$ cat config.mk
export PLATFORM = asap7
export DESIGN_NAME = ffn_class_collector
export DESIGN_NICKNAME = d
export VERILOG_FILES = /design/src/rtl/ffn_class_collector.sv
export SDC_FILE = /design/constraint.sdc
export NUM_CORES = 1
export LEC_CHECK = 0
export BUFFER_PORTS_ARGS = -buffer_cell BUFx2_ASAP7_75t_R
export CORE_MARGIN = 2
export CORE_UTILIZATION = 30
export CORNER = TC
export DETAILED_ROUTE_END_ITERATION = 16
export SETUP_SLACK_MARGIN = 10.0
export SLEW_MARGIN = 20
export SYNTH_ARGS = -nofsm -noshare
export SYNTH_HDL_FRONTEND = slang
export SYNTH_SLANG_ARGS = --single-unit
$ cat constraint.sdc
# times in ps, capacitances in fF
create_clock -name clock -period 618 [get_ports clock]
set_input_delay 0 -clock clock [delete_from_list [all_inputs] [get_ports clock]]
set_output_delay 0 -clock clock [all_outputs]
set_load 3 [all_outputs]
$ cat src/rtl/ffn_class_collector.sv
// ffn_class_collector: gathers one frame of serial FFN class scores into a
// packed vector, tracks the running argmax, and publishes both behind a
// valid/ack handshake. Published outputs hold until the next frame completes.
module ffn_class_collector #(
  parameter int unsigned OUT_WIDTH   = 16,
  parameter int unsigned NUM_CLASSES = 10,
  parameter int unsigned CLASS_BITS  = 4
) (
  input  logic                             clock,
  input  logic                             reset,
  input  logic                             in_valid,
  input  logic [OUT_WIDTH-1:0]             in_data,
  input  logic                             in_last,
  output logic                             in_ready,
  output logic [OUT_WIDTH*NUM_CLASSES-1:0] out_data,
  output logic [CLASS_BITS-1:0]            out_class,
  output logic                             out_valid,
  input  logic                             out_ack,
  output logic                             frame_err
);

  localparam int unsigned VEC_W = OUT_WIDTH * NUM_CLASSES;
  localparam logic [CLASS_BITS-1:0] LAST_LANE = CLASS_BITS'(NUM_CLASSES - 1);

  typedef enum logic {
    COLLECT = 1'b0,
    HOLD    = 1'b1
  } state_t;

  state_t                r_state;
  logic [CLASS_BITS-1:0] r_idx;
  logic [VEC_W-1:0]      r_shadow;
  logic [OUT_WIDTH-1:0]  r_max_val;
  logic [CLASS_BITS-1:0] r_max_idx;
  logic [VEC_W-1:0]      r_out_data;
  logic [CLASS_BITS-1:0] r_out_class;
  logic                  r_out_valid;
  logic                  r_in_ready;
  logic                  r_frame_err;

  logic                  w_accept;
  logic                  w_last_lane;
  logic                  w_complete;
  logic                  w_frame_bad;
  logic                  w_take_max;
  logic [OUT_WIDTH-1:0]  w_max_val_nxt;
  logic [CLASS_BITS-1:0] w_max_idx_nxt;
  logic [VEC_W-1:0]      w_merged;

  // Beat acceptance, framing checks, running argmax and lane merge for this beat.
  always_comb begin
    w_accept      = in_valid && (r_state == COLLECT);
    w_last_lane   = (r_idx == LAST_LANE);
    w_complete    = w_accept && (w_last_lane || in_last);
    // Short frame (last before final lane) or missing last (final lane without last).
    w_frame_bad   = w_accept && (w_last_lane != in_last);
    w_take_max    = (r_idx == '0) || (in_data > r_max_val);
    w_max_val_nxt = w_take_max ? in_data : r_max_val;
    w_max_idx_nxt = w_take_max ? r_idx : r_max_idx;
    w_merged      = r_shadow;
    for (int i = 0; i < int'(NUM_CLASSES); i++) begin
      if (r_idx == CLASS_BITS'(i)) begin
        w_merged[i*OUT_WIDTH +: OUT_WIDTH] = in_data;
      end
    end
  end

  // COLLECT/HOLD state machine with all handshake and published outputs registered.
  always_ff @(posedge clock or negedge reset) begin
    if (!reset) begin
      r_state     <= COLLECT;
      r_idx       <= '0;
      r_shadow    <= '0;
      r_max_val   <= '0;
      r_max_idx   <= '0;
      r_out_data  <= '0;
      r_out_class <= '0;
      r_out_valid <= 1'b0;
      r_in_ready  <= 1'b1;
      r_frame_err <= 1'b0;
    end else begin
      if (w_frame_bad) begin
        r_frame_err <= 1'b1;
      end
      case (r_state)
        COLLECT: begin
          if (w_accept) begin
            if (w_complete) begin
              r_out_data  <= w_merged;
              r_out_class <= w_max_idx_nxt;
              r_state     <= HOLD;
              r_in_ready  <= 1'b0;
              r_out_valid <= 1'b1;
              r_idx       <= '0;
              r_shadow    <= '0;
              r_max_val   <= '0;
              r_max_idx   <= '0;
            end else begin
              r_shadow    <= w_merged;
              r_max_val   <= w_max_val_nxt;
              r_max_idx   <= w_max_idx_nxt;
              r_idx       <= r_idx + CLASS_BITS'(1);
            end
          end
        end
        HOLD: begin
          if (out_ack) begin
            r_state     <= COLLECT;
            r_in_ready  <= 1'b1;
            r_out_valid <= 1'b0;
          end
        end
        default: begin
          r_state <= COLLECT;
        end
      endcase
    end
  end

  assign in_ready  = r_in_ready;
  assign out_data  = r_out_data;
  assign out_class = r_out_class;
  assign out_valid = r_out_valid;
  assign frame_err = r_frame_err;

endmodule

==> flow_metrics.tcl, run 1 <==
set metrics [dict create \
    regToRegStartpoint "r_idx[0]" \
    synth_commonest_cells "DFFASRHQNx1, INVx1, OA211x2" \
    rrSetupSlack_ps 156 \
    drt_iter0_drc 482 \
    cts_buffer_depth 3 \
    ant_nets 0 \
    critPathKind "flop to flop" \
    fin_tns_setup_ps 0 \
    vias_per_cell 7.314 \
    setup_viol 0 \
    place_area_um2 272.4 \
    route.vias.total 17470 \
    clk_pin_slew_ps 18 \
    crit_required_ps 691 \
    grt_pass1_vias 15240 \
    syn_to_final_growth_pct 16.72 \
    yosysSeqAreaShare 0.5438 \
    ios 188 \
    postCtsHoldBufs 54 \
    die_area_um2 1063 \
    cts_tree "built" \
    die_w_um 32.60 \
    rows 105 \
    htree_levels 1 \
    power_mw 2.147 \
    fin_hold_ws_ps 3.676 \
    maxCapViolCount 0 \
    p_leak_nw 177.9 \
    rr_endpoint "r_shadow[47]" \
    grt_pass1_wl_um 9472 \
    timing.slew.headroom 0.1119 \
    netlist_instances 1630 \
    yosys-top-cells-area "DFFASRHQNx1, OA211x2, AO32x1, AOI21x1, INVx1" \
    synthArstFlopShare 1.000 \
    portBuffers 187 \
    grt.overflow.total 0 \
    skew_ps 11.44 \
    fmax_ghz 2.164 \
    stdcell_count 2389 \
    synth_ff_type "DFFASRHQNx1" \
    design.core.area_um2 808.3 \
    syn_area_per_cell_um2 0.1505 \
    status "finished clean" \
    netlist.area_leader.share 0.5438 \
    clk_latency_ps 95 \
    grt_max_degree 112 \
    cts_sinks 352 \
    powerDensity_nw_per_um2 7495 \
    slowest_delay_ps 84 \
    die-height_um 32.60 \
    dp_cells 2292 \
    firstDrtPassIters 4 \
    rr_worst_depth 6 \
    routedWlPerCell_um 2.672 \
    fin_area_um2 286.4 \
    cts_buffers 22 \
    cts_setup_buffers 0 \
    fin_crit_sh 0.7479 \
    drc 0 \
    drive_above_1_share 0.2437 \
    syn_area_um2 245.4 \
    antenna_cells 0 \
    hold_path_class "input port to asynchronous set/reset pin" \
    rsz0062_at_grt "false" \
    cts.root.buffer_cell "BUFx8" \
    irDropWorstVdd_mv 2.567 \
    place_congestion 0.5160 \
    hold_violations 0 \
    cpMaxStageDelayCell "DFFASRHQNx1" \
    period_minus_slack_ps 462.2 \
    synth_top_area_cell "DFFASRHQNx1" \
    cp_max_fo 77 \
    synth_cell_type_count 31 \
    grt_usage 0.06984 \
    initial_core_util 0.3036 \
    worstSetupStartpointType "flop" \
    worst_pin_slew_ps 284.2 \
    totalWireLength_um 6383 \
    endpoint_kind "flop" \
    crit_path_cell_trace "INVx1, AND4x1, NOR2x1, AND2x2, BUFx3, AO32x1" \
    synth_most_common_cell "DFFASRHQNx1" \
    slew_viol_final 0 \
    fin_nets 2131 \
    yosys_warnings 1 \
    cp.arrival_ps 535 \
    synth.ff_latch_count 352 \
    post-dp-hpwl_um 3884 \
]
[layout by cell type, fill, tap and decap left out, drive strengths merged, types with 12 or more instances in the layout]
master / count
AND2: 15
AND4: 20
AO32: 161
AOI21: 160
BUF: 295
DFFASRHQN: 352
INV: 347
NAND2: 163
NOR2: 19
OA211: 166
TIEHI: 352
XOR2: 12
[where the power goes]
| group | total, mW | switching (mW) | internal [mW] |
|---|---|---|---|
| Sequential | 0.868 | 0.124 | 0.744 |
| Clock | 0.533 | 0.250 | 0.283 |
| Combinational | 0.746 | 0.462 | 0.284 |
[metal layers]
metal  vias to the layer above  wire [um]  track usage
M7                           -          0            0
M6                           0          0            0
M5                           0        144     0.009973
M4                         139        651      0.01871
M3                        1147       3165       0.1420
M2                       10090       2422       0.1687
M1                        6095          -            -
[worst max-delay path, delay by kind of cell (launching register included)]
kind | cells | cell delay, ps
AND/OR/NAND/NOR | 3 | 129
flip-flops | 1 | 84
buffers and inverters | 2 | 120
AO/OA/AOI/OAI | 1 | 48
[cells by family (layout without fill, tap and decap cells)]
family | Yosys count | count (layout) | synth area share
AO/OA/AOI/OAI | 516 | 516 | 0.2460
buffers and inverters | 499 | 644 | 0.1091
flip-flops | 352 | 352 | 0.5438
AND/OR/NAND/NOR | 245 | 245 | 0.09049
XOR/XNOR | 12 | 12 | 0.007843
adder cells (fa/ha/maj) | 5 | 5 | 0.002674
other | 1 | 352 | 0.0001782
[final cells by class]
class	count	area, um^2
clock buffers	31	8.165
clock inverters	9	1.225
fillers	3817	521.9
inverters	340	14.87
multi-input cells	778	85.15
flip-flops and latches	352	133.4
well taps	263	7.669
tie cells	352	15.40
repair buffers	264	20.51
[sequential cells by signal (all words and copies together), names as in the netlist]
name	cells
r_idx	4
out_class	4
r_max_val	16
in_ready	1
out_valid	1
r_max_idx	4
r_state	1
r_shadow	160
out_data	160
frame_err	1
[stage by stage]
step	setup slack [ps]	utilization
2_1_floorplan	276.3	-
3_3_place_gp	193.8	0.3370
3_5_place_dp	182.9	0.3370
4_1_cts	176.0	0.3536
5_1_grt	152.3	0.3543
6_report	155.8	0.3543
[worst max path at each step]
stage	startpoint	end	slack (ps)
after floorplan	r_max_val[14]	r_max_val[10]	276
after global routing	r_idx[0]	out_data[136]	152
after detailed placement	r_idx[0]	r_shadow[121]	183
after CTS	r_idx[0]	r_shadow[121]	176
after global placement	r_idx[0]	r_shadow[115]	194
final	r_idx[0]	r_shadow[47]	156
Note: power is estimated with default switching activity, not from simulation.
==> run 2, diff against run 1 <==
==> constraint.sdc (replaced) <==
# times in ps, capacitances in fF
create_clock -name clock -period 430 [get_ports clock]
set_input_delay 0 -clock clock [delete_from_list [all_inputs] [get_ports clock]]
set_output_delay 0 -clock clock [all_outputs]
set_load 3 [all_outputs]
==> run 2 against run 1 <==
The run now ends with negative hold slack unresolved; total power rose by 45%; cell area rose by 0.95%; clock power up 44%; largest power group unchanged.
==> flow_metrics.tcl, run 2 (synthesis results as in run 1) <==
set metrics [dict create \
    fin_tns_setup_ps 0 \
    vias_per_cell 7.246 \
    p_leak_nw 183.3 \
    ios 188 \
    fmax_ghz 2.480 \
    drc 0 \
    fill_cells 3733 \
    ff_latch_area_um2 133.4 \
    die-height_um 32.60 \
    violations "negative hold slack" \
    hold_path_class "input port to flop" \
    fin_crit_sh 0.9377 \
    grt_usage 0.06947 \
    fin_hold_ws_ps -0.5341 \
    firstDrtPassIters 4 \
    cts_sinks 352 \
    portBuffers 187 \
    power_mw 3.106 \
    fin_nets 2161 \
    grt_pass1_wl_um 9477 \
    grt.overflow.total 0 \
    die_area_um2 1063 \
    regToRegStartpoint "r_idx[3]" \
    worstSetupStartpointType "flop" \
    irDropWorstVdd_mv 4.141 \
    antenna_cells 0 \
    worstSetupStartpoint "r_idx[3]" \
    timing.slew.headroom 0.4051 \
    powerDensity_nw_per_um2 10740 \
    holdCritStartpoint "in_data[6]" \
    fin_area_um2 289.2 \
    cpMaxStageDelayCell "DFFASRHQNx1" \
    multi_input_area_um2 85.15 \
    crit_path_cell_trace "INVx1, AND4x1, NOR2x1, NOR2x1, BUFx6f, OA211x2, AOI21x1" \
    route.vias.total 17510 \
    critPathKind "flop to flop" \
    post-dp-hpwl_um 4159 \
    maxCapViolCount 0 \
    rows 105 \
    cp.arrival_ps 470 \
    slowest_delay_ps 86 \
    routedWlPerCell_um 2.626 \
    endpoint_kind "flop" \
    die_w_um 32.60 \
    htree_levels 1 \
    cts_tree "built" \
    clk_pin_slew_ps 19 \
    drt_iter0_drc 611 \
    place_congestion 0.5452 \
    skew_ps 10.21 \
    grt_max_degree 118 \
    syn_to_final_growth_pct 17.83 \
    cts_buffer_depth 3 \
    final_cell_mix "DFFASRHQNx1, TIEHIx1, INVx1" \
    rsz0062_at_grt "false" \
    worst_pin_slew_ps 190.4 \
    slew_viol_final 0 \
    design.core.area_um2 808.3 \
    clk_latency_ps 95 \
    setup_viol 0 \
    cts_setup_buffers 0 \
    hold_violations 1 \
    cts.root.buffer_cell "BUFx8" \
    totalWireLength_um 6348 \
    drive_above_1_share 0.2535 \
    period_minus_slack_ps 403.2 \
    grt_pass1_vias 15420 \
    cts_buffers 22 \
    place_area_um2 276.0 \
    crit_top_cell "NOR2x1" \
    ant_nets 0 \
    cp_max_fo 69 \
    initial_core_util 0.3036 \
    status "complete, but fails checks" \
    crit_required_ps 497 \
]
## run 2: changes by cell type in the layout (fill, tap and decap cells not counted), sizes merged
cell | before | now
BUF | 295 | 328
INV | 347 | 344
CKINVDC | 2 | 0
## run 2: per-stage QoR
step	setup slack (ps)	cells	utilization
floorplan	88.27	1981	-
global placement	70.83	2323	0.3415
detailed placement	67.72	2323	0.3415
CTS	56.00	2416	0.3576
global route	24.77	2417	0.3577
finish	26.80	2417	0.3577
## run 2: power breakdown
part	internal, mW	switching (mW)	total, mW
sequential	1.07	0.184	1.25
combinational	0.419	0.665	1.08
clock	0.418	0.349	0.767
total	1.91	1.20	3.11
## run 2: critical path, delay by kind of cell (launching register included)
kind,cells,cell delay (ps)
AOI/OAI and AO/OA,2,99
DFF,1,86
and+or+nand+nor,3,79
buffers and inverters,2,65
## run 2: layout make-up
class	count	share of cell area
Sequential cell	352	0.4615
Multi-Input combinational cell	778	0.2945
Timing Repair Buffer	294	0.08184
Tie cell	352	0.05325
Inverter	340	0.05143
Clock buffer	34	0.02965
Tap cell	263	0.02652
Clock inverter	4	0.001361
## run 2: what timing repair did
| action | in CTS | in global routing |
|---|---|---|
| hold buffers | 55 | 1 |
| endpoints found under the hold margin | 446 | 1 |
| setup endpoints to repair | 0 | 9 |
## run 2: worst paths after layout
path	endpoint	slack, ps	cells past startpoint
worst max-delay path	out_data[87]	27	7
worst min-delay path	r_max_val[6]	-0.5	4
worst max register to register	out_data[87]	27	7
worst min register to register	out_data[10]	57	1
max in group asynchronous	r_shadow[3]	293	7
min in group asynchronous	r_shadow[130]	17	6
## run 2: per-layer routing
| metal | up-vias | track usage | wire length (um) |
|---|---|---|---|
| M1 | 6153 | - | - |
| M5 | 2 | 0.008754 | 127 |
| M2 | 10130 | 0.1693 | 2430 |
| M7 | - | 0 | 0 |
| M3 | 1093 | 0.1391 | 3109 |
| M6 | 0 | 0 | 0 |
| M4 | 137 | 0.02104 | 682 |
==> run 3, diff against run 2 <==
--- a/config.mk
+++ b/config.mk
@@ -10,6 +10,7 @@
 export CORE_UTILIZATION = 30
 export CORNER = TC
 export DETAILED_ROUTE_END_ITERATION = 16
+export HOLD_SLACK_MARGIN = 6.0
 export SETUP_SLACK_MARGIN = 10.0
 export SLEW_MARGIN = 20
 export SYNTH_ARGS = -nofsm -noshare
==> run 3 against run 2 <==
The run now ends clean; worst hold slack improved by 11 ps; clock power about the same; non-clock buffer count grew 12; sequential cell count did not move; first-iteration DRC count increased by 0.65%; clock-buffer cell count unchanged; global-route usage about the same; routed wire length about the same; via count up 0.66%; combinational power about the same; largest power group unchanged; critical endpoint unchanged; die area stayed put.
==> flow_metrics.tcl, run 3 (synthesis results as in run 1) <==
set metrics [dict create \
    multi_input_area_um2 85.15 \
    grt_usage 0.06949 \
    place_congestion 0.5452 \
    cts.root.buffer_cell "BUFx8" \
    cts_buffers 22 \
    fin_hold_ws_ps 10.54 \
    worst_pin_slew_ps 190.7 \
    totalWireLength_um 6354 \
    initial_core_util 0.3036 \
    die_area_um2 1063 \
    crit_required_ps 497 \
    grt.overflow.total 0 \
    p_leak_nw 184.2 \
    fmax_ghz 2.480 \
    syn_to_final_growth_pct 18.19 \
    antenna_cells 0 \
    fin_util 0.3588 \
    place_area_um2 276.0 \
    fin_nets 2173 \
    vias_per_cell 7.258 \
    design.core.area_um2 808.3 \
    maxCapViolCount 0 \
    powerDensity_nw_per_um2 10720 \
    timing.slew.headroom 0.4041 \
    period_minus_slack_ps 403.3 \
    rsz0062_at_grt "false" \
    skew_ps 10.60 \
    cp_max_fo 69 \
    cp.arrival_ps 470 \
    fill_cells 3734 \
    final_cell_mix "DFFASRHQNx1, TIEHIx1, INVx1" \
    grt_pass1_wl_um 9489 \
    stdcell_count 2429 \
    status "finished clean" \
    grt_pass1_vias 15480 \
    dp_cells 2323 \
    hold_violations 0 \
    endpoint_kind "flop" \
    critPathKind "flop to flop" \
    firstDrtPassIters 4 \
    drt_iter0_drc 615 \
    irDropWorstVdd_mv 4.141 \
    slew_viol_final 0 \
    cts_tree "built" \
    post-dp-hpwl_um 4159 \
    drive_above_1_share 0.2576 \
    portBuffers 187 \
    post-place-ws_ps 67.72 \
    route.vias.total 17630 \
    routedWlPerCell_um 2.616 \
    cts_sinks 352 \
    worstSetupStartpointType "flop" \
    power_mw 3.109 \
    fin_tns_setup_ps 0 \
    drc 0 \
    fin_crit_sh 0.9379 \
    hold_path_class "input port to flop" \
    setup_slack_ps 26.72 \
    ff_latch_area_um2 133.4 \
    setup_viol 0 \
    cts_buffer_depth 3 \
    ant_nets 0 \
    rows 105 \
    die-height_um 32.60 \
    clk_pin_slew_ps 18 \
    htree_levels 1 \
    clk_latency_ps 95 \
    fin_area_um2 290.0 \
    ios 188 \
    grt_max_degree 118 \
    die_w_um 32.60 \
]
-- run 3: critical path, stage by stage, from the launching register on --
cell	delay (ps)
DFFASRHQNx1	85
INVx1	29
AND4x1	29
NOR2x1	26
NOR2x1	24
BUFx6f	35
OA211x2	85
AOI21x1	15
-- run 3: metal layers --
layer  routed length [um]  up-vias  track usage
M2                   2453    10190       0.1700
M5                    127        2     0.008754
M3                   3109     1120       0.1391
M6                      0        0            0
M4                    662      145      0.02040
M7                      0        -            0
M1                      -     6177            -
-- run 3: repair_timing --
| item | CTS | global route |
|---|---|---|
| setup buffers | 0 | 0 |
| hold buffers | 68 | 0 |
| endpoints found under the setup margin | 0 | 9 |
| hold endpoints to repair | 512 | 0 |
-- run 3: power breakdown --
| group | total, mW | internal, mW | leakage, nW | switching, mW |
|---|---|---|---|---|
| sequential | 1.25 | 1.07 | 56.6 | 0.184 |
| clock | 0.768 | 0.418 | 13.7 | 0.350 |
| combinational | 1.09 | 0.421 | 114 | 0.666 |
-- run 3: final timing paths --
check | end | slack, ps | from | depth (start not counted)
max in group asynchronous | out_data[27] | 265 | reset | 7
max reg2reg | out_data[87] | 27 | r_idx[3] | 7
min | r_state | 11 | out_ack | 8
max | out_data[87] | 27 | r_idx[3] | 7
min in group asynchronous | r_shadow[130] | 17 | reset | 6
min reg2reg | out_data[10] | 57 | out_data[10] | 1
-- run 3: cell type report --
class                   count  area share
flip-flops and latches    352      0.4601
multi-input cells         778      0.2936
repair buffers            306     0.08461
tie cells                 352     0.05309
inverters                 340     0.05128
clock buffers              34     0.02956
well taps                 263     0.02644
clock inverters             4    0.001357
